## config.mk

```make
export PLATFORM = ihp-sg13g2
export DESIGN_NAME = camera_frame_writer
export DESIGN_NICKNAME = d
export VERILOG_FILES = /design/src/rtl/cam_pkg.sv /design/src/rtl/cam_sync_edge.sv /design/src/rtl/camera_frame_writer.sv
export SDC_FILE = /design/constraint.sdc
export NUM_CORES = 1
export LEC_CHECK = 0
export BUFFER_PORTS_ARGS = -buffer_cell sg13g2_buf_2
export CORE_MARGIN = 17
export CORE_UTILIZATION = 40
export DETAILED_ROUTE_END_ITERATION = 12
export GPL_TIMING_DRIVEN = 0
export HOLD_SLACK_MARGIN = 0.03
export PLACE_DENSITY_LB_ADDON = 0.05
export SLEW_MARGIN = 20
export SYNTH_ARGS = -nofsm -noshare
export SYNTH_HDL_FRONTEND = slang
export SYNTH_SLANG_ARGS = --single-unit
```

## constraint.sdc

```tcl
create_clock -name CLK -period 3 [get_ports CLK]
set_input_delay 0 -clock CLK [delete_from_list [all_inputs] [get_ports CLK]]
set_output_delay 0 -clock CLK [all_outputs]
set_load 0.02 [all_outputs]
```

## src/rtl/cam_pkg.sv

```systemverilog
// Shared definitions for the camera frame writer: pixel-format codes, FSM states,
// reference RGB332 colours and the byte-pair to RGB332 conversion.
package cam_pkg;

  localparam logic [1:0] MODE_RGB565 = 2'd0;
  localparam logic [1:0] MODE_RGB444 = 2'd1;
  localparam logic [1:0] MODE_RAW    = 2'd2;

  typedef enum logic [1:0] {
    IDLE  = 2'd0,
    FRAME = 2'd1,
    LINE  = 2'd2
  } state_t;

  localparam logic [7:0] RED   = 8'hE0;
  localparam logic [7:0] GREEN = 8'h1C;
  localparam logic [7:0] BLUE  = 8'h03;

  // The reserved mode code falls into the RGB565 branch.
  function automatic logic [7:0] to_rgb332(input logic [1:0] mode,
                                           input logic [7:0] hi,
                                           input logic [7:0] lo);
    case (mode)
      MODE_RGB444: return {hi[3:1], lo[7:5], lo[3:2]};
      MODE_RAW:    return lo;
      default:     return {hi[7:5], hi[2:0], lo[4:3]};
    endcase
  endfunction

endpackage

```

## src/rtl/cam_sync_edge.sv

```systemverilog
// Two-flop synchroniser for one asynchronous camera signal, with a third flop
// so rising and falling edges can be detected in the system clock domain.
module cam_sync_edge (
  input  logic i_clk,
  input  logic i_rst,
  input  logic i_async,
  output logic o_level,
  output logic o_rise,
  output logic o_fall
);

  logic r_s1;
  logic r_s2;
  logic r_s3;

  always_ff @(posedge i_clk) begin
    if (i_rst) begin
      r_s1 <= 1'b0;
      r_s2 <= 1'b0;
      r_s3 <= 1'b0;
    end else begin
      r_s1 <= i_async;
      r_s2 <= r_s1;
      r_s3 <= r_s2;
    end
  end

  assign o_level = r_s2;
  assign o_rise  = r_s2 & ~r_s3;
  assign o_fall  = ~r_s2 & r_s3;

endmodule

```

## src/rtl/camera_frame_writer.sv

```systemverilog
// Camera-bus to frame-buffer write path: synchronises the OV camera bus, builds
// RGB332 pixels, decimates, bounds-checks and emits registered write strobes.
module camera_frame_writer
  import cam_pkg::*;
#(
  parameter int SCREEN_WIDTH  = 176,
  parameter int SCREEN_HEIGHT = 144,
  parameter int ADDR_W        = 15,
  parameter int DECIM_LOG2    = 0
) (
  input  logic              CLK,
  input  logic              RESET,
  input  logic              PCLK,
  input  logic              HREF,
  input  logic              VSYNC,
  input  logic [7:0]        DATA,
  input  logic [1:0]        MODE,
  input  logic              CAPTURE_EN,
  output logic              W_EN,
  output logic [ADDR_W-1:0] W_ADDR,
  output logic [7:0]        W_DATA,
  output logic [9:0]        X,
  output logic [9:0]        Y,
  output logic              FRAME_DONE,
  output logic [9:0]        LINE_COUNT,
  output logic              OVERRUN,
  output logic [1:0]        o_dbg_state
);

  localparam int DW = (DECIM_LOG2 > 0) ? DECIM_LOG2 : 1;
  localparam logic [9:0] W10 = 10'(SCREEN_WIDTH);
  localparam logic [9:0] H10 = 10'(SCREEN_HEIGHT);

  logic w_pclk_lvl, w_pclk_re, w_pclk_fall;
  logic w_href_lvl, w_href_rise, w_href_fall;
  logic w_vsync_lvl, w_vsync_rise, w_vsync_fall;
  logic w_unused_edges;

  cam_sync_edge u_sync_pclk (
    .i_clk(CLK), .i_rst(RESET), .i_async(PCLK),
    .o_level(w_pclk_lvl), .o_rise(w_pclk_re), .o_fall(w_pclk_fall)
  );
  cam_sync_edge u_sync_href (
    .i_clk(CLK), .i_rst(RESET), .i_async(HREF),
    .o_level(w_href_lvl), .o_rise(w_href_rise), .o_fall(w_href_fall)
  );
  cam_sync_edge u_sync_vsync (
    .i_clk(CLK), .i_rst(RESET), .i_async(VSYNC),
    .o_level(w_vsync_lvl), .o_rise(w_vsync_rise), .o_fall(w_vsync_fall)
  );

  assign w_unused_edges = &{1'b0, w_pclk_lvl, w_pclk_fall, w_href_rise, w_vsync_lvl};

  // DATA goes through the same depth as PCLK so the byte lines up with pclk_re.
  logic [7:0] r_data_s1;
  logic [7:0] r_data_s2;

  always_ff @(posedge CLK) begin
    if (RESET) begin
      r_data_s1 <= 8'h00;
      r_data_s2 <= 8'h00;
    end else begin
      r_data_s1 <= DATA;
      r_data_s2 <= r_data_s1;
    end
  end

  state_t r_state;
  state_t w_next;

  always_ff @(posedge CLK) begin
    if (RESET) r_state <= IDLE;
    else       r_state <= w_next;
  end

  always_comb begin
    w_next = r_state;
    case (r_state)
      IDLE:  if (w_vsync_fall && CAPTURE_EN) w_next = FRAME;
      FRAME: begin
        if (w_vsync_rise)                 w_next = IDLE;
        else if (w_pclk_re && w_href_lvl) w_next = LINE;
      end
      LINE: begin
        if (w_vsync_rise)     w_next = IDLE;
        else if (w_href_fall) w_next = FRAME;
      end
      default: w_next = IDLE;
    endcase
  end

  logic w_start, w_byte, w_line_start, w_line_end, w_frame_end;

  always_comb begin
    w_start      = 1'b0;
    w_byte       = 1'b0;
    w_line_start = 1'b0;
    w_line_end   = 1'b0;
    w_frame_end  = 1'b0;
    case (r_state)
      IDLE: w_start = w_vsync_fall & CAPTURE_EN;
      FRAME: begin
        w_frame_end  = w_vsync_rise;
        w_byte       = w_pclk_re & w_href_lvl & ~w_vsync_rise;
        w_line_start = w_byte;
      end
      LINE: begin
        w_frame_end = w_vsync_rise;
        w_byte      = w_pclk_re & w_href_lvl & ~w_vsync_rise;
        w_line_end  = w_href_fall & ~w_vsync_rise;
      end
      default: ;
    endcase
  end

  logic              r_phase;
  logic [7:0]        r_hi;
  logic [9:0]        r_x;
  logic [9:0]        r_y;
  logic [ADDR_W-1:0] r_row_base;
  logic [DW-1:0]     r_pdec;
  logic [DW-1:0]     r_ldec;
  logic [9:0]        r_line_cnt;

  logic          w_raw, w_pix, w_keep, w_in_bounds;
  logic [7:0]    w_pix_data;
  logic [DW-1:0] w_pdec_next, w_ldec_next;

  assign w_raw       = (MODE == MODE_RAW);
  assign w_pix       = w_byte & (w_raw | r_phase);
  assign w_pix_data  = to_rgb332(MODE, r_hi, r_data_s2);
  assign w_keep      = w_pix & (r_pdec == '0) & (r_ldec == '0);
  assign w_in_bounds = (r_x < W10) & (r_y < H10);
  assign w_pdec_next = (DECIM_LOG2 == 0) ? '0 : r_pdec + DW'(1);
  assign w_ldec_next = (DECIM_LOG2 == 0) ? '0 : r_ldec + DW'(1);

  always_ff @(posedge CLK) begin
    if (RESET) begin
      W_EN       <= 1'b0;
      W_ADDR     <= '0;
      W_DATA     <= 8'h00;
      FRAME_DONE <= 1'b0;
      LINE_COUNT <= 10'd0;
      OVERRUN    <= 1'b0;
      r_phase    <= 1'b0;
      r_hi       <= 8'h00;
      r_x        <= 10'd0;
      r_y        <= 10'd0;
      r_row_base <= '0;
      r_pdec     <= '0;
      r_ldec     <= '0;
      r_line_cnt <= 10'd0;
    end else begin
      W_EN       <= 1'b0;
      FRAME_DONE <= 1'b0;
      if (w_start) begin
        r_x        <= 10'd0;
        r_y        <= 10'd0;
        r_row_base <= '0;
        r_pdec     <= '0;
        r_ldec     <= '0;
        r_phase    <= 1'b0;
        r_line_cnt <= 10'd0;
      end
      if (w_byte && !w_raw) begin
        r_phase <= ~r_phase;
        if (!r_phase) r_hi <= r_data_s2;
      end
      if (w_pix) r_pdec <= w_pdec_next;
      // Out-of-range pixels leave x parked at the limit and only flag OVERRUN.
      if (w_keep) begin
        if (w_in_bounds) begin
          W_EN   <= 1'b1;
          W_ADDR <= r_row_base + ADDR_W'(r_x);
          W_DATA <= w_pix_data;
          r_x    <= r_x + 10'd1;
        end else begin
          OVERRUN <= 1'b1;
        end
      end
      if (w_line_start && r_line_cnt != 10'h3FF) r_line_cnt <= r_line_cnt + 10'd1;
      if (w_line_end) begin
        r_x     <= 10'd0;
        r_phase <= 1'b0;
        r_pdec  <= '0;
        r_ldec  <= w_ldec_next;
        if (r_ldec == '0 && r_y < H10) begin
          r_y        <= r_y + 10'd1;
          r_row_base <= r_row_base + ADDR_W'(SCREEN_WIDTH);
        end
      end
      if (w_frame_end) begin
        FRAME_DONE <= 1'b1;
        LINE_COUNT <= r_line_cnt;
        r_phase    <= 1'b0;
      end
    end
  end

  assign X           = r_x;
  assign Y           = r_y;
  assign o_dbg_state = r_state;

endmodule

```

## ihp-sg13g2_excerpts/config.mk

```make
# From ihp-sg13g2/config.mk (excerpt)
# The design's config.mk overrides what is set with ?=.
export DONT_USE_CELLS += \
sg13g2_lgcp_1 \
sg13g2_sighold \
sg13g2_slgcp_1 \
sg13g2_dfrbp_2
export IO_PLACER_V ?= Metal2
export IO_PLACER_H ?= Metal3
export CORE_MARGIN ?= 17.5
export PLACE_DENSITY ?= 0.65
export MIN_ROUTING_LAYER    ?= Metal2
export MAX_ROUTING_LAYER    ?= Metal5
```

## ihp-sg13g2_excerpts/tech.lef

```lef
# From ihp-sg13g2/lef/sg13g2_tech.lef (excerpt)
LAYER Metal2
  TYPE ROUTING ;
  DIRECTION VERTICAL ;
  PITCH 0.48 ;
  WIDTH 0.20 ;
END Metal2
LAYER Metal3
  TYPE ROUTING ;
  DIRECTION HORIZONTAL ;
  PITCH 0.42 ;
  WIDTH 0.20 ;
END Metal3
LAYER Metal4
  TYPE ROUTING ;
  DIRECTION VERTICAL ;
  PITCH 0.48 ;
  WIDTH 0.20 ;
END Metal4
LAYER Metal5
  TYPE ROUTING ;
  DIRECTION HORIZONTAL ;
  PITCH 0.42 ;
  WIDTH 0.20 ;
END Metal5
# From ihp-sg13g2/lef/sg13g2_stdcell.lef (excerpt)
SITE CoreSite
  CLASS CORE ;
  SIZE 0.48 BY 3.78 ;
END CoreSite
```

## ihp-sg13g2_excerpts/setRC.tcl

```tcl
# From ihp-sg13g2/setRC.tcl (excerpt)
# kohm/um and pF/um, for estimates until the routed wires are extracted.
set_layer_rc -layer Metal2 -resistance 2.53519E-03 -capacitance 1.69121E-04
set_layer_rc -layer Metal3 -resistance 1.54329E-03 -capacitance 1.82832E-04
set_layer_rc -layer Metal4 -resistance 6.31424E-04 -capacitance 1.66454E-04
set_layer_rc -layer Metal5 -resistance 6.84051E-04 -capacitance 8.57431E-05
set_wire_rc -signal -resistance 2.07259E-03 -capacitance 1.73072E-04
set_wire_rc -clock -resistance 2.48603E-03 -capacitance 1.44812E-04
```

## ihp-sg13g2_excerpts/cells.lib

```liberty
/* Excerpt of the cell library that the flow read, with its values unchanged. It holds, for a
   selection of cell families, the type with the most instances after synthesis (run 1). Some cells
   of the worst setup path after layout (run 1) are included. Delay tables are given for some arcs
   of that path, cut to the rows and columns near its slews and loads. Where several tables fit an
   arc's edges, the slowest sets its delay; tables that set no delay on this path are left out. The
   other tables are samples, cut to their first index points. Other cells, attributes and tables are
   omitted. */
/* ihp-sg13g2/lib/sg13g2_stdcell_typ_1p20V_25C.lib */
library (sg13g2_stdcell_typ_1p20V_25C) {
  delay_model : table_lookup;
  capacitive_load_unit (1,pf);
  leakage_power_unit : "1pW";
  time_unit : "1ns";
  voltage_unit : "1V";
  nom_temperature : 25;
  nom_voltage : 1.2;
  operating_conditions (sg13g2_stdcell_typ_1p20V_25C) {
    process : 1;
    temperature : 25;
    voltage : 1.2;
  }
  power_lut_template (POWER_7x7ds1) {
    variable_1 : input_transition_time;
    variable_2 : total_output_net_capacitance;
  }
  lu_table_template (TIMING_DELAY_7x7ds1) {
    variable_1 : input_net_transition;
    variable_2 : total_output_net_capacitance;
  }
  power_lut_template (passive_POWER_7x1ds1) {
    variable_1 : input_transition_time;
  }
  cell (sg13g2_a21oi_2) {
    area : 14.5152;
    pin (Y) {
      direction : "output";
      function : "!((A1*A2)+B1)";
      timing () {
        related_pin : "A2";
        timing_sense : negative_unate;
        timing_type : combinational;
        cell_rise (TIMING_DELAY_7x7ds1) {
          index_1 ("0.0186, 0.0966, 0.174");
          index_2 ("0.001, 0.0468");
          values ( \
            "0.0509954, 0.185723", \
            "0.0785486, 0.218856", \
            "0.0945351, 0.246691" \
          );
        }
      }
    }
    pin (A1) {
      direction : "input";
      capacitance : 0.00581304;
    }
    pin (A2) {
      direction : "input";
      capacitance : 0.00608028;
    }
    pin (B1) {
      direction : "input";
      capacitance : 0.00564011;
    }
  }
  cell (sg13g2_buf_1) {
    area : 7.2576;
    pin (X) {
      direction : "output";
      function : "A";
      timing () {
        related_pin : "A";
        timing_sense : positive_unate;
        timing_type : combinational;
        cell_rise (TIMING_DELAY_7x7ds1) {
          index_1 ("0.0186, 0.0966");
          index_2 ("0.001, 0.0234, 0.039, 0.0648");
          values ( \
            "0.0497009, 0.115315, 0.158891, 0.230819", \
            "0.0829743, 0.149228, 0.192875, 0.26469" \
          );
        }
      }
    }
    pin (A) {
      direction : "input";
      capacitance : 0.00226339;
    }
  }
  cell (sg13g2_dfrbpq_1) {
    area : 48.9888;
    cell_leakage_power : 510.516;
    pin (Q) {
      direction : "output";
      function : "IQ";
      timing () {
        related_pin : "CLK";
        timing_sense : non_unate;
        timing_type : rising_edge;
        cell_rise (TIMING_DELAY_7x7ds1) {
          index_1 ("0.0186, 0.0966, 0.174");
          index_2 ("0.001, 0.0234, 0.039");
          values ( \
            "0.156312, 0.221556, 0.264872", \
            "0.193883, 0.259702, 0.303134", \
            "0.219552, 0.28525, 0.328671" \
          );
        }
      }
    }
    pin (CLK) {
      direction : "input";
      capacitance : 0.00276968;
      internal_power () {
        rise_power (passive_POWER_7x1ds1) {
          index_1 ("0.0186, 0.0966");
          values ( \
            "0.0110468, 0.0106605" \
          );
        }
      }
    }
    pin (D) {
      direction : "input";
      capacitance : 0.00141962;
    }
    pin (RESET_B) {
      direction : "input";
      capacitance : 0.00508666;
    }
    ff (IQ,IQN) {
      clear : "RESET_B'";
      clocked_on : "CLK";
      next_state : "D";
    }
  }
  cell (sg13g2_nand2_1) {
    area : 7.2576;
    cell_leakage_power : 81.2456;
    pin (Y) {
      direction : "output";
      function : "!(A*B)";
      internal_power () {
        related_pin : "B";
        rise_power (POWER_7x7ds1) {
          index_1 ("0.0186, 0.0966");
          index_2 ("0.001, 0.0234");
          values ( \
            "0.00191815, 0.00206323", \
            "0.00176814, 0.00192937" \
          );
        }
      }
    }
    pin (A) {
      direction : "input";
      capacitance : 0.00288593;
    }
    pin (B) {
      direction : "input";
      capacitance : 0.00297812;
    }
  }
  cell (sg13g2_nor2_1) {
    area : 7.2576;
    cell_leakage_power : 82.9235;
    pin (Y) {
      direction : "output";
      function : "!(A+B)";
    }
    pin (A) {
      direction : "input";
      capacitance : 0.00304068;
    }
    pin (B) {
      direction : "input";
      capacitance : 0.00291906;
    }
  }
  cell (sg13g2_o21ai_1) {
    area : 9.072;
    pin (Y) {
      direction : "output";
      function : "!((A1+A2)*B1)";
      timing () {
        related_pin : "A2";
        timing_sense : negative_unate;
        timing_type : combinational;
        cell_fall (TIMING_DELAY_7x7ds1) {
          index_1 ("0.0186, 0.0966");
          index_2 ("0.001, 0.0234");
          values ( \
            "0.0393224, 0.133673", \
            "0.0625656, 0.168741" \
          );
        }
      }
    }
    pin (A1) {
      direction : "input";
      capacitance : 0.00337155;
    }
    pin (A2) {
      direction : "input";
      capacitance : 0.0033406;
    }
    pin (B1) {
      direction : "input";
      capacitance : 0.00320963;
    }
  }
  cell (sg13g2_xor2_1) {
    area : 14.5152;
    pin (X) {
      direction : "output";
      function : "(A^B)";
      timing () {
        related_pin : "B";
        timing_sense : positive_unate;
        timing_type : combinational;
        when : "!A";
        cell_fall (TIMING_DELAY_7x7ds1) {
          index_1 ("0.0186, 0.0966");
          index_2 ("0.001, 0.0234, 0.039");
          values ( \
            "0.0809645, 0.141876, 0.177067", \
            "0.112178, 0.174534, 0.210026" \
          );
        }
      }
    }
    pin (A) {
      direction : "input";
      capacitance : 0.00574527;
    }
    pin (B) {
      direction : "input";
      capacitance : 0.00513561;
    }
  }
}
```

---- Word-level counts from Yosys, hierarchy flattened ----
Cells that the tools add are included.
W data, S select, Z words.
operators by class
  bitwise gates (word level) .............. 19
  add/subtract/negate cells ............... 5
  eq/ne operators ......................... 8
  shift operators ......................... 0
  reduce and logical (&&, ||, !) cells .... 16
  $lt $le $gt $ge ......................... 2
  multipliers ............................. 0
  div/mod/pow operators ................... 0
  multiplexer cells ....................... 27
operators by type and width
  operator                 number
  $mux W10                 8
  $mux W15                 3
  $add A10 B1 Y10 const B  3
  $lt A10 B8 Y1 const B    2
  $pmux W8 S2              1
  $add A15 B10 Y15         1
  $add A15 B8 Y15 const B  1
  $and A1 B1 Y1            10
  $mux W2                  5
  $ne A10 B10 Y1 const B   1
  $mux W1                  9
  $not A1 Y1               8
  $ne A3 B2 Y1 const B     2
  $pmux W2 S3              1
  $reduce_and A2 Y1        3
  $reduce_or A2 Y1         3
  $eq A2 B1 Y1 const B     2
  $eq A2 B2 Y1 const B     2
  $logic_and A1 B1 Y1      4
  $reduce_bool A2 Y1       2
  $reduce_and A3 Y1        1
  $reduce_or A3 Y1         1
  $logic_not A2 Y1         1
  $ne A2 B2 Y1 const B     1
  2 further kinds          2
word-level totals
  memories ................................ 0
  ROM bits ................................ 0
  input bits .............................. 16
  memory bits (writable) .................. 0
  bits in registers ....................... 117
  bits in latches ......................... 0

---- Longest topological paths before layout ----
Gate-level depths: netlist (run 1).
  depth in word-level cells ............... 8
  mapped depth ............................ 12
  depth with buffers taken out ............ 9

---- Cells and area by module ----
A second synthesis (run 1) with hierarchy kept.
unflattened totals
  cell total of the unflattened synthesis .. 622
  area, all modules ....................... 10446.8 um^2
modules (own cells, without submodules)
  module               sequential area each (um^2)  instances  cells an instance  area an instance (um^2)
  camera_frame_writer  5241.8                       1          595                9815.4
  cam_sync_edge        147.0                        3          9                  210.5

---- Worst setup path after synthesis (run 1) ----
Ideal clock, no wire load.
  path type ............................... reg2reg
  from .................................... register r_x[0] (netlist: X[0])
  to ...................................... register W_ADDR[13]
  period minus slack after synthesis ...... 1.750 ns
  slack ................................... 1.250 ns
  setup time .............................. 0.122 ns
  arrival time ............................ 1.628 ns
  stages on the path, launching flop included .. 12
  required time ........................... 2.878 ns
  cells stage by stage .................... dfrbpq_1 buf_8 a22oi_1 o21ai_1 a21oi_2 a221oi_1 a21oi_2 a221oi_1 buf_2 o21ai_1 xor2_1 a21oi_2
on the way
  word-level cells in the longest chain between the ends .. 3
  elaborated cells on any way between the ends .. 4
  classes of those cells .................. add/sub: 1; order compare: 1; bitwise: 1; reduce/logical: 1
RTL lines
  item                                RTL line                    text
  from (decl)                         camera_frame_writer.sv:118  logic [9:0] r_x;
  from (signal assigned)              camera_frame_writer.sv:176  r_x <= r_x + 10'd1;
  $lt A10 B8 Y1                       camera_frame_writer.sv:133  assign w_in_bounds = (r_x < W10) & (r_y < H10);
  $and A1 B1 Y1                       camera_frame_writer.sv:133
  $reduce_and A2 Y1 (no source line)  n/a
  to (signal assigned)                camera_frame_writer.sv:174  W_ADDR <= r_row_base + ADDR_W'(r_x);
  to (decl)                           camera_frame_writer.sv:20   output logic [ADDR_W-1:0] W_ADDR,
Several ways; a longest one is shown, not always the timed one.
A chain may end at the register's enable or synchronous reset.

---- Final worst setup path (run 1) ----
  from .................................... register r_x[0] (netlist: X[0])
  to ...................................... register W_ADDR[12]
Same word-level chain as after synthesis.

---- Cells and area after synthesis (run 1), for the excerpt's cell types ----
cells by type
  cell                           number  total area (um^2)
  dfrbpq_1                       116     5682.7
  nand2_1                        70      508.0
  nor2_1                         70      508.0
  buf_1                          36      261.3
  o21ai_1                        35      317.5
  xor2_1                         19      275.8
  a21oi_2                        6       87.1
  types not in the excerpt (23)  242     2456.2
  all cells                      594     10096.7

---- Worst setup path after layout (run 1), arc by arc ----
With extracted wires. A load is pins plus wire; the timer also models wire resistance, so a delay can differ from the table's value at that load.
launch
  path type ............................... reg2reg
  launch clock arrival .................... 0.3666 ns
arc by arc
  cell      arc       edges         wire delay to the input (ns)  slew at the input (ns)  output load (pF)  arc delay (ns)  arrival at the output (ns)
  dfrbpq_1  CLK -> Q  rise -> rise  0.0000                        0.0224                  0.0158            0.2013          0.5680
  buf_8     A -> X    rise -> rise  0.0001                        0.0724                  0.0096            0.0854          0.6534
  buf_1     A -> X    rise -> rise  0.0001                        0.0210                  0.0335            0.1445          0.7980
  a22oi_1   A2 -> Y   rise -> fall  0.0003                        0.1420                  0.0085            0.1270          0.9252
  o21ai_1   A2 -> Y   fall -> rise  0.0001                        0.0836                  0.0195            0.2174          1.1427
  a21oi_2   A1 -> Y   rise -> fall  0.0002                        0.2213                  0.0087            0.1118          1.2546
  a221oi_1  A2 -> Y   fall -> rise  0.0001                        0.0760                  0.0252            0.3567          1.6114
  a21oi_2   A1 -> Y   rise -> fall  0.0005                        0.3666                  0.0178            0.1715          1.7834
  a221oi_1  B2 -> Y   fall -> rise  0.0002                        0.1216                  0.0037            0.1673          1.9509
  buf_2     A -> X    rise -> rise  0.0000                        0.1196                  0.0329            0.1502          2.1010
  o21ai_1   A2 -> Y   rise -> fall  0.0008                        0.0780                  0.0059            0.0796          2.1814
  xor2_1    B -> X    fall -> fall  0.0000                        0.0666                  0.0090            0.1221          2.3035
  a21oi_2   A2 -> Y   fall -> rise  0.0001                        0.0800                  0.0024            0.0771          2.3807
end of the path
  arrival time ............................ 2.3808 ns
  required time ........................... 3.2438 ns
  slack ................................... 0.8630 ns

==> results of run 1 <==
[synthesized netlist by cell type, types with 10 or more instances]
library cell  count  share of area
dfrbpq_1        116           0.56
nand2_1          70          0.050
nor2_1           70          0.050
a21oi_1          47          0.042
buf_1            36          0.026
nor2b_1          35          0.031
o21ai_1          35          0.031
nand3_1          24          0.022
and2_1           21          0.019
xor2_1           19          0.027
inv_1            18         0.0097
xnor2_1          18          0.026
a22oi_1          12          0.013
nand3b_1         10          0.013
[cell families after synthesis]
group / synth area share
xor gates and xnor gates: 0.0532
muxes: 0.0162
other: 0.000719
DFF: 0.563
AOI/OAI and AO/OA: 0.101
and+or+nand+nor: 0.221
buffers and inverters: 0.0447
[stage by stage]
step / utilization / setup WS [ns] / area (um^2) / total power, W
floorplan: - / 1.25 / 10900 / 0.00217
global placement: 0.472 / 1.07 / 11600 / 0.00220
detailed placement: 0.478 / 0.870 / 11700 / 0.00220
CTS: 0.552 / 0.844 / 13500 / 0.00443
global route: 0.552 / 0.653 / 13500 / 0.00453
finish: 0.552 / 0.863 / 13500 / 0.00440
[routing by layer]
layer	global-route usage	vias to the layer above	share of wire
Metal5	0	-	0.00015
Metal4	0.000716	2	0.017
Metal3	0.116	87	0.44
Metal2	0.185	2021	0.54
Metal1	-	2500	-
[state kept, by name, indices dropped and copies added, names as in the netlist, 2 cells and up]
signal / flops
r_line_cnt: 10
Y: 10
r_data_s1: 8
r_hi: 7
o_dbg_state: 2
X: 10
r_row_base: 15
r_data_s2: 8
LINE_COUNT: 10
W_DATA: 8
W_ADDR: 15
[placed cells by master (no fill, tap or decap)]
cell | netlist | final
dfrbpq_1 | 116 | 116
tiehi | 1 | 116
buf_2 | 5 | 77
nand2_1 | 70 | 70
nor2_1 | 70 | 70
buf_1 | 36 | 58
a21oi_1 | 47 | 47
nor2b_1 | 35 | 35
o21ai_1 | 35 | 35
buf_8 | 2 | 35
inv_1 | 18 | 30
nand3_1 | 24 | 24
and2_1 | 21 | 21
xor2_1 | 19 | 19
xnor2_1 | 18 | 18
buf_16 | 0 | 16
dlygate4sd3_1 | 0 | 14
a22oi_1 | 12 | 12
nand3b_1 | 10 | 10
nor3_1 | 9 | 9
mux2_1 | 9 | 9
nand2b_1 | 7 | 7
or2_1 | 6 | 6
a21oi_2 | 6 | 6
or3_1 | 4 | 4
a221oi_1 | 4 | 4
nor4_1 | 3 | 3
nand4_1 | 3 | 3
and3_2 | 1 | 1
nor2_2 | 1 | 1
and4_1 | 1 | 1
and3_1 | 1 | 1
[final timing paths]
kind                                     end  slack (ns)  depth (start not counted)
worst max-delay path              W_ADDR[12]        0.86                         12
worst min-delay path               W_DATA[1]        0.04                          7
worst max register to register    W_ADDR[12]        0.86                         12
worst min register to register  r_data_s2[7]        0.25                          1
[repair_timing]
action | 4_1_cts | 5_1_grt
hold buffers | 14 | 0
endpoints found under the hold margin | 23 | 0
setup buffers | 0 | 0
[worst min-delay path: stages]
cell,delay (ns)
buf_2,0.08
nor2_1,0.06
o21ai_1,0.06
o21ai_1,0.05
nor2_1,0.03
a21oi_1,0.05
nor2_1,0.04
[area by class of cell]
| cell class | count | area [um^2] | share of cell area |
|---|---|---|---|
| clock buffer | 49 | 1500 | 0.111 |
| multi-input combinational | 416 | 3960 | 0.292 |
| tie | 116 | 842 | 0.0622 |
| buffer | 43 | 354 | 0.0261 |
| inverter | 18 | 98.0 | 0.00723 |
| sequential | 116 | 5680 | 0.420 |
| clock inverter | 12 | 65.3 | 0.00482 |
| timing repair buffer | 108 | 1040 | 0.0769 |
[report_power, final]
part,switching [W],internal [W]
clock,0.000615,0.00159
sequential,0.00000407,0.00211
combinational,0.0000506,0.0000307
total,0.000669,0.00373
==> out/results.txt, run 1 <==
Worst-Skew Late Latency -> 0.37 ns
Area grow syn2layout -> 34.1%
Die width -> 193 um
Leak Pwr -> 771 nW
WL Metal2 -> 10,700 um
Maximum root-to-sink buffer count -> 3
Syn Area/Cell -> 17.0 um^2
Sequential area share after synthesis -> 0.563
Max IR drop VDD -> 0.00501 V
CP endpoint kind -> flip-flop
WL Metal4 -> 340 um
Req. time, crit path -> 3.24 ns
YS warnings -> 1
Die H -> 193 um
DP HPWL -> 15,100 um
Least-Margin Pin Slew -> 0.367 ns
Mapped Cells -> 594
Setup CP Type -> reg -> reg
Slowest CP cell -> a221oi_1
Detailed router's first-iteration violation count -> 172
Maxcap violations -> 0
# resized after CTS -> 0
Max incr delay on CP -> 0.36 ns
Post-Syn Area -> 10,100 um^2
Post-Route Hold Slack -> 0.0373 ns
Final std cells w/o fill -> 878
DRC viols -> 0
Most used flip-flop cell after synthesis -> dfrbpq_1
Routed WL -> 19,800 um
Final hold vios -> 0
Drt pass-1 iters -> 5
Hold crit path type -> in -> reg
Buf/Inv on CP -> 3
Critical-path cell list -> buf_8, buf_1, a22oi_1, o21ai_1, a21oi_2, a221oi_1, a21oi_2, a221oi_1, buf_2, o21ai_1, xor2_1, a21oi_2
Core area -> 24,500 um^2
I/O Pins -> 74
Metal3 WL -> 8730 um
Minimum clock period -> 2.14 ns
Nets -> 884
CTS Buf Count -> 49
Final Cycle Share -> 0.712
Initial antenna violation count -> 0
Most frequent CP cell -> a21oi_2
Hold path start -> MODE[1]
Failing checks -> fanout limit
Crit path max-delay family -> compound AO/OA/AOI/OAI gates
Max-fanout violation count -> 1
Port Buf Inserts -> 72
Crit Path Max Fanout -> 8
N_taps -> 0
Routed Antenna Nets -> 0
Crit path DAT -> 2.38 ns
Pin count of the biggest net entering global routing -> 17
First-pass GRT wire length -> 31,000 um
TritonCTS clock tree -> done
Total die area -> 37,200 um^2
Flops & latches, synth -> 116
Setup tns final -> 0 ns
Slew Viols, Final -> 0
Vias in the first global route -> 4,687
Clk root buf -> buf_8
# rows -> 41
Skew final -> 0.00296 ns
Routed vias -> 4,610
# placed instances -> 803
Number of vias per cell -> 5.25
Clk sinks -> 116
Final Wtd Congestion -> 0.484
H-Tree Depth -> 5
Relative slew slack -> 0.854
Total Routing Usage GR -> 0.0737
Unrepaired setup endpoints after global routing -> false
Ant. Diodes -> 0
DR WL/cell -> 22.5 um
Fill cell count -> 1,360
Status -> complete, but fails checks
Share of cells above drive strength 1 -> 0.155
Peak Freq -> 468 MHz
Setup violations, final -> 0
Worst r2r src -> X[0]
GRT Residual Overflow -> 0
Crit path launch type -> flip-flop
Setup crit start -> X[0]
Clock slew at reported path FFs -> 0.02 ns
Yosys cell types -> 30
Pwr per Cell Area -> 325 nW/um^2
Initial core utilization -> 0.411
No activity file was read; power rests on OpenSTA's default activity.
==> inputs of run 2 (changes only) <==
clock period = 2 ns   (was 3 ns; I/O delays follow)
==> run 2 against run 1 <==
Effect of this change:
- the run still ends with fanout limit unresolved
- wire length grew 0.93%
- setup slack lost 0.74 ns
- clock-buffer cell count is the same
- critical endpoint unchanged
==> out/results.txt, run 2 (synthesis results as in run 1) <==
Status -> complete, but fails checks
Failing checks -> fanout limit
CTS Buf Count -> 49 (unchanged)
DP HPWL -> 15,100 um (unchanged)
DR WL/cell -> 22.4 um (-0.66%)
Clk root buf -> buf_8
Detailed router's first-iteration violation count -> 184 (+7.0%)
DRC viols -> 0 (unchanged)
Final hold vios -> 0 (unchanged)
WL Metal4 -> 305 um (-10%)
Minimum clock period -> 1.88 ns (-0.261 ns)
Share of cells above drive strength 1 -> 0.164 (+0.00878)
First-pass GRT wire length -> 31,100 um (+0.28%)
Post-Place Cell Area -> 11,700 um^2 (unchanged)
Post-Route Hold Slack -> 0.0368 ns (-0.000522 ns)
Max incr delay on CP -> 0.19 ns (-0.17 ns)
Peak Freq -> 533 MHz (+14%)
Drt pass-1 iters -> 4 (-1)
Initial antenna violation count -> 0 (unchanged)
Die width -> 193 um (unchanged)
Hold crit path type -> in -> reg
Relative slew slack -> 0.865 (+0.0108)
Nets -> 898 (+1.6%)
Number of vias per cell -> 5.21 (-0.82%)
Req. time, crit path -> 2.24 ns (-1.00 ns)
Leak Pwr -> 763 nW (-1.0%)
TritonCTS clock tree -> done
Maximum root-to-sink buffer count -> 3 (unchanged)
Core area -> 24,500 um^2 (unchanged)
Metal3 WL -> 8780 um (+0.62%)
Pin count of the biggest net entering global routing -> 17 (unchanged)
Routed Antenna Nets -> 0 (unchanged)
Commonest cells after routing, fill and taps aside -> 116 x tiehi, 115 x dfrbpq_1, 81 x buf_2
Port Buf Inserts -> 72 (unchanged)
Total die area -> 37,200 um^2 (unchanged)
Clk sinks -> 116 (unchanged)
Die H -> 193 um (unchanged)
Least-Margin Pin Slew -> 0.340 ns (-0.0270 ns)
Area grow syn2layout -> 35.5%
Worst-Skew Late Latency -> 0.37 ns (about the same)
Setup CP Type -> reg -> reg
Setup violations, final -> 0 (unchanged)
Total Routing Usage GR -> 0.0738 (+0.000184)
H-Tree Depth -> 5 (unchanged)
Crit path launch type -> flip-flop
Ant. Diodes -> 0 (unchanged)
Crit path max-delay family -> compound AO/OA/AOI/OAI gates
N_taps -> 0 (unchanged)
Max-fanout violation count -> 1 (unchanged)
Maxcap violations -> 0 (unchanged)
Final Wtd Congestion -> 0.484 (unchanged)
Vias in the first global route -> 4,700 (+0.28%)
Leading cell type in the layout, fill and taps excluded -> tiehi
Slew Viols, Final -> 0 (unchanged)
Buf/Inv on CP -> 5 (+2)
Critical-path cell list -> buf_8, buf_4, a22oi_1, o21ai_1, buf_2, nand2_1, a221oi_1, buf_2, a221oi_1, a221oi_1, buf_2, o21ai_1, xor2_1, a21oi_2
Max IR drop VDD -> 0.00747 V (+49%)
Skew final -> 0.00368 ns (+0.000714 ns)
Slowest CP cell -> dfrbpq_2
Routed WL -> 20,000 um (+0.93%)
Largest registers -> W_ADDR: 15 flops, r_row_base: 15 flops
Layout Cell Area excl Fill -> 13,700 um^2 (+1.0%)
CP endpoint kind -> flip-flop
Initial core utilization -> 0.411 (unchanged)
Crit Path Max Fanout -> 8 (unchanged)
Crit path DAT -> 2.12 ns (-0.26 ns)
# rows -> 41 (unchanged)
Routed vias -> 4,645 (+0.76%)
I/O Pins -> 74 (unchanged)
Pwr per Cell Area -> 483 nW/um^2 (+48%)
GRT Residual Overflow -> 0 (unchanged)
Clock slew at reported path FFs -> 0.02 ns (about the same)
WL Metal2 -> 10,900 um (+1.6%)
Final Cycle Share -> 0.938 (+0.226)
-- run 2: cell types whose count changed in the layout (fill, tap and decap cells not counted) --
cell	delta
dfrbpq_1	-1
buf_1	+9
buf_2	+4
nor3_1	-1
nor2_1	-3
nor3_2	+1
buf_4	+1
dfrbpq_2	+1
nor2_2	+3
-- run 2: cell type report --
| type | count | area, um^2 |
|---|---|---|
| fill | 1360 | 10900 |
| clock buffer | 49 | 1500 |
| buffer | 43 | 354 |
| timing repair buffer | 122 | 1160 |
| clock inverter | 12 | 65.3 |
| inverter | 18 | 98.0 |
| sequential | 116 | 5680 |
| tie | 116 | 842 |
| multi-input combinational | 416 | 3970 |
-- run 2: layer usage --
layer,GRT usage,part of all wire,up-vias
Metal5,0,0,-
Metal1,-,-,2527
Metal4,0.000716,0.015,0
Metal2,0.186,0.54,2039
Metal3,0.116,0.44,79
-- run 2: repair_timing --
item                                    in CTS  in global routing
gates resized for setup                      1                  8
hold endpoints to repair                    23                  0
hold buffers                                14                  0
endpoints found under the setup margin       9                 24
setup buffers                                1                 13
pin swaps                                    1                  9
-- run 2: worst register-to-register path, delay by kind of cell, from the launching register on --
family	cells	stage delay [ns]
compound gates	7	0.80
xor+xnor	1	0.12
buf+inv	5	0.59
flops	1	0.19
simple gates	1	0.05
-- run 2: worst paths after layout --
check	startpoint	endpoint	slack, ns	depth (start not counted)
worst max register to register	X[0]	W_ADDR[12]	0.12	14
worst min register to register	r_data_s1[7]	r_data_s2[7]	0.25	1
worst min-delay path	MODE[1]	W_DATA[1]	0.04	7
worst max-delay path	X[0]	W_ADDR[12]	0.12	14
-- run 2: power breakdown --
part,total (W),switching (W),internal (W)
Sequential,0.00317,0.00000608,0.00317
Clock,0.00331,0.000921,0.00238
Combinational,0.000122,0.0000757,0.0000460
-- run 2: stage by stage --
stage | power, W | util | setup slack (ns) | TNS [ns] | instances
finish | 0.00660 | 0.557 | 0.124 | 0 | 892
global route | 0.00679 | 0.557 | -0.0234 | -0.0466 | 892
CTS | 0.00664 | 0.552 | 0.0203 | 0 | 879
detailed placement | 0.00330 | 0.478 | -0.130 | -0.576 | 803
global placement | 0.00329 | 0.472 | 0.0692 | 0 | 781
floorplan | 0.00326 | - | 0.250 | 0 | 709
==> inputs of run 3 (changes only) <==
CORE_UTILIZATION = 50   (was 40)
SYNTH_HIERARCHICAL = 1   (was not set)
==> run 3 against run 2 <==
Effect of this change:
- the run still ends with fanout limit unresolved
- setup slack better by 0.13 ns
- non-clock buffer count fell by 11
- worst hold slack gained 0.017 ns
- synthesized area grew 3.2%
- combinational power grew 6%
- synthesized cell count grew 4.4%
- sequential power is essentially flat
- final cell count up 1.2%
- core utilization grew 13 points
- sequential share of layout area shrank 0.57 points
- maximum frequency rose by 7.2%
- largest power group unchanged
==> out/results.txt, run 3 <==
Status -> complete, but fails checks
Failing checks -> fanout limit
Port Buf Inserts -> 73 (+1.4%)
Setup CP Type -> reg -> reg
Final Cycle Share -> 0.875 (-0.0631)
GRT Residual Overflow -> 0 (unchanged)
Detailed router's first-iteration violation count -> 288 (+57%)
YS warnings -> 6 (+5)
Max IR drop VDD -> 0.00557 V (-25%)
Routed WL -> 20,300 um (+1.9%)
N_taps -> 0 (unchanged)
Number of vias per cell -> 5.35 (+2.7%)
Least-Margin Pin Slew -> 0.406 ns (+0.0659 ns)
Ant. Diodes -> 0 (unchanged)
Routed vias -> 4,829 (+4.0%)
TritonCTS clock tree -> done
Unrepaired setup endpoints after global routing -> false
Crit path launch type -> flip-flop
Commonest cells after routing, fill and taps aside -> 116 x dfrbpq_1, 116 x tiehi, 84 x nand2_1
Storage cell area -> 5680 um^2 (about the same)
Slowest CP cell -> a221oi_1
Die H -> 178 um (-7.5%)
I/O Pins -> 74 (unchanged)
CTS Buf Count -> 49 (unchanged)
DRC viols -> 0 (unchanged)
Die width -> 178 um (-7.5%)
Pwr per Cell Area -> 479 nW/um^2 (-0.77%)
Mapped Cells -> 620 (+4.4%)
Post-Route Hold Slack -> 0.0541 ns (+0.0173 ns)
Initial core utilization -> 0.517 (+0.106)
Final hold vios -> 0 (unchanged)
CP endpoint kind -> flip-flop
DP HPWL -> 15,000 um (-0.72%)
Max incr delay on CP -> 0.28 ns (+0.09 ns)
Largest registers -> W_ADDR: 15 flops, r_row_base: 15 flops
Slew Viols, Final -> 0 (unchanged)
Crit path DAT -> 1.99 ns (-0.13 ns)
Hold crit path type -> in -> reg
Post-Syn Area -> 10,400 um^2 (+3.2%)
Area grow syn2layout -> 33.0%
Final Wtd Congestion -> 0.498 (+2.7%)
Drt pass-1 iters -> 4 (unchanged)
Leak Pwr -> 491 nW (-36%)
Postcts setup bufs -> 0 (-1)
Final std cells w/o fill -> 903 (+1.2%)
Share of cells above drive strength 1 -> 0.167 (+0.00354)
DR WL/cell -> 22.5 um (+0.70%)
Maxcap violations -> 0 (unchanged)
Max-fanout violation count -> 1 (unchanged)
Req. time, crit path -> 2.24 ns (about the same)
Peak Freq -> 571 MHz (+7.2%)
Setup WS pre-CTS -> 0.176 ns (+0.306 ns)
Fill cell count -> 952 (-30%)
Buf/Inv on CP -> 1 (-4)
Relative slew slack -> 0.838 (-0.0263)
Setup slack after layout -> 0.250 ns (+0.126 ns)
Nets -> 909 (+1.2%)
Critical-path cell list -> buf_8, a22oi_1, o21ai_1, a21o_1, a21oi_2, nand2b_2, a221oi_1, mux2_1, a21o_1
Crit Path Max Fanout -> 7 (-1)
Initial antenna violation count -> 0 (unchanged)
Setup violations, final -> 0 (unchanged)
Worst-Skew Late Latency -> 0.36 ns (about the same)
Pin count of the biggest net entering global routing -> 17 (unchanged)
Clk root buf -> buf_8
Clk sinks -> 116 (unchanged)
# rows -> 37 (-9.8%)
Total Routing Usage GR -> 0.0888 (+0.0150)
Total die area -> 31,800 um^2 (-14%)
Maximum root-to-sink buffer count -> 3 (unchanged)
Clock slew at reported path FFs -> 0.02 ns (about the same)
# placed instances -> 828 (+3.1%)
Routed Antenna Nets -> 0 (unchanged)
First-pass GRT wire length -> 32,200 um (+3.7%)
Most frequent CP cell -> a21o_1
Setup tns final -> 0 ns (unchanged)
Minimum clock period -> 1.75 ns (-0.126 ns)
Vias in the first global route -> 4,924 (+4.8%)
Core area -> 20,100 um^2 (-18%)
Multi-input logic area -> 4120 um^2 (+3.6%)
Crit path max-delay family -> compound AO/OA/AOI/OAI gates
H-Tree Depth -> 5 (unchanged)
Skew final -> 0.00963 ns (+0.00595 ns)
Syn Area/Cell -> 16.8 um^2 (-1.1%)
==> run 3: layout make-up <==
type,count,share of cell area
inverters,14,0.00550
plain buffers,44,0.0373
repair buffers,110,0.0764
multi-input cells,442,0.297
clock buffers,49,0.108
flip-flops and latches,116,0.410
clock inverters,12,0.00471
tie cells,116,0.0607
==> run 3: final timing paths <==
check	start	end	slack (ns)	depth (start not counted)
setup / recovery	X[0]	W_ADDR[11]	0.25	9
hold / removal	MODE[1]	W_DATA[1]	0.05	7
setup reg to reg	X[0]	W_ADDR[11]	0.25	9
hold reg to reg	r_data_s1[5]	r_data_s2[5]	0.25	1
==> run 3: through the flow <==
stage / cell area (um^2) / power [W] / util
3_5_place_dp: 12100 / 0.00331 / 0.599
3_3_place_gp: 11900 / 0.00330 / 0.591
2_1_floorplan: 11200 / 0.00326 / -
4_1_cts: 13900 / 0.00667 / 0.688
5_1_grt: 13900 / 0.00682 / 0.688
6_report: 13900 / 0.00664 / 0.688
==> run 3: worst reg2reg max path: cells and delay by family (launching register included) <==
| kind | cells | stage delay, ns |
|---|---|---|
| AO/OA/AOI/OAI | 6 | 0.95 |
| multiplexers | 1 | 0.22 |
| flip-flops | 1 | 0.20 |
| AND/OR/NAND/NOR | 1 | 0.15 |
| buffers and inverters | 1 | 0.10 |
==> run 3: layer usage <==
layer | wire length [um] | track usage | share of wire | vias to the layer above
Metal2 | 10300 | 0.218 | 0.51 | 2118
Metal3 | 9050 | 0.143 | 0.44 | 131
Metal4 | 964 | 0.00184 | 0.047 | 2
Metal5 | 14 | 0 | 0.00069 | -
Metal1 | - | - | - | 2578
==> run 3: report_power, final <==
group | internal [W] | switching, W
clock | 0.00238 | 0.000953
sequential | 0.00317 | 0.00000607
combinational | 0.0000510 | 0.0000783
total | 0.00560 | 0.00104
==> run 3: repair_timing <==
action,4_1_cts,5_1_grt
hold buffers,14,0
endpoints found under the hold margin,19,0
resized for setup,0,1
endpoints found under the setup margin,0,1
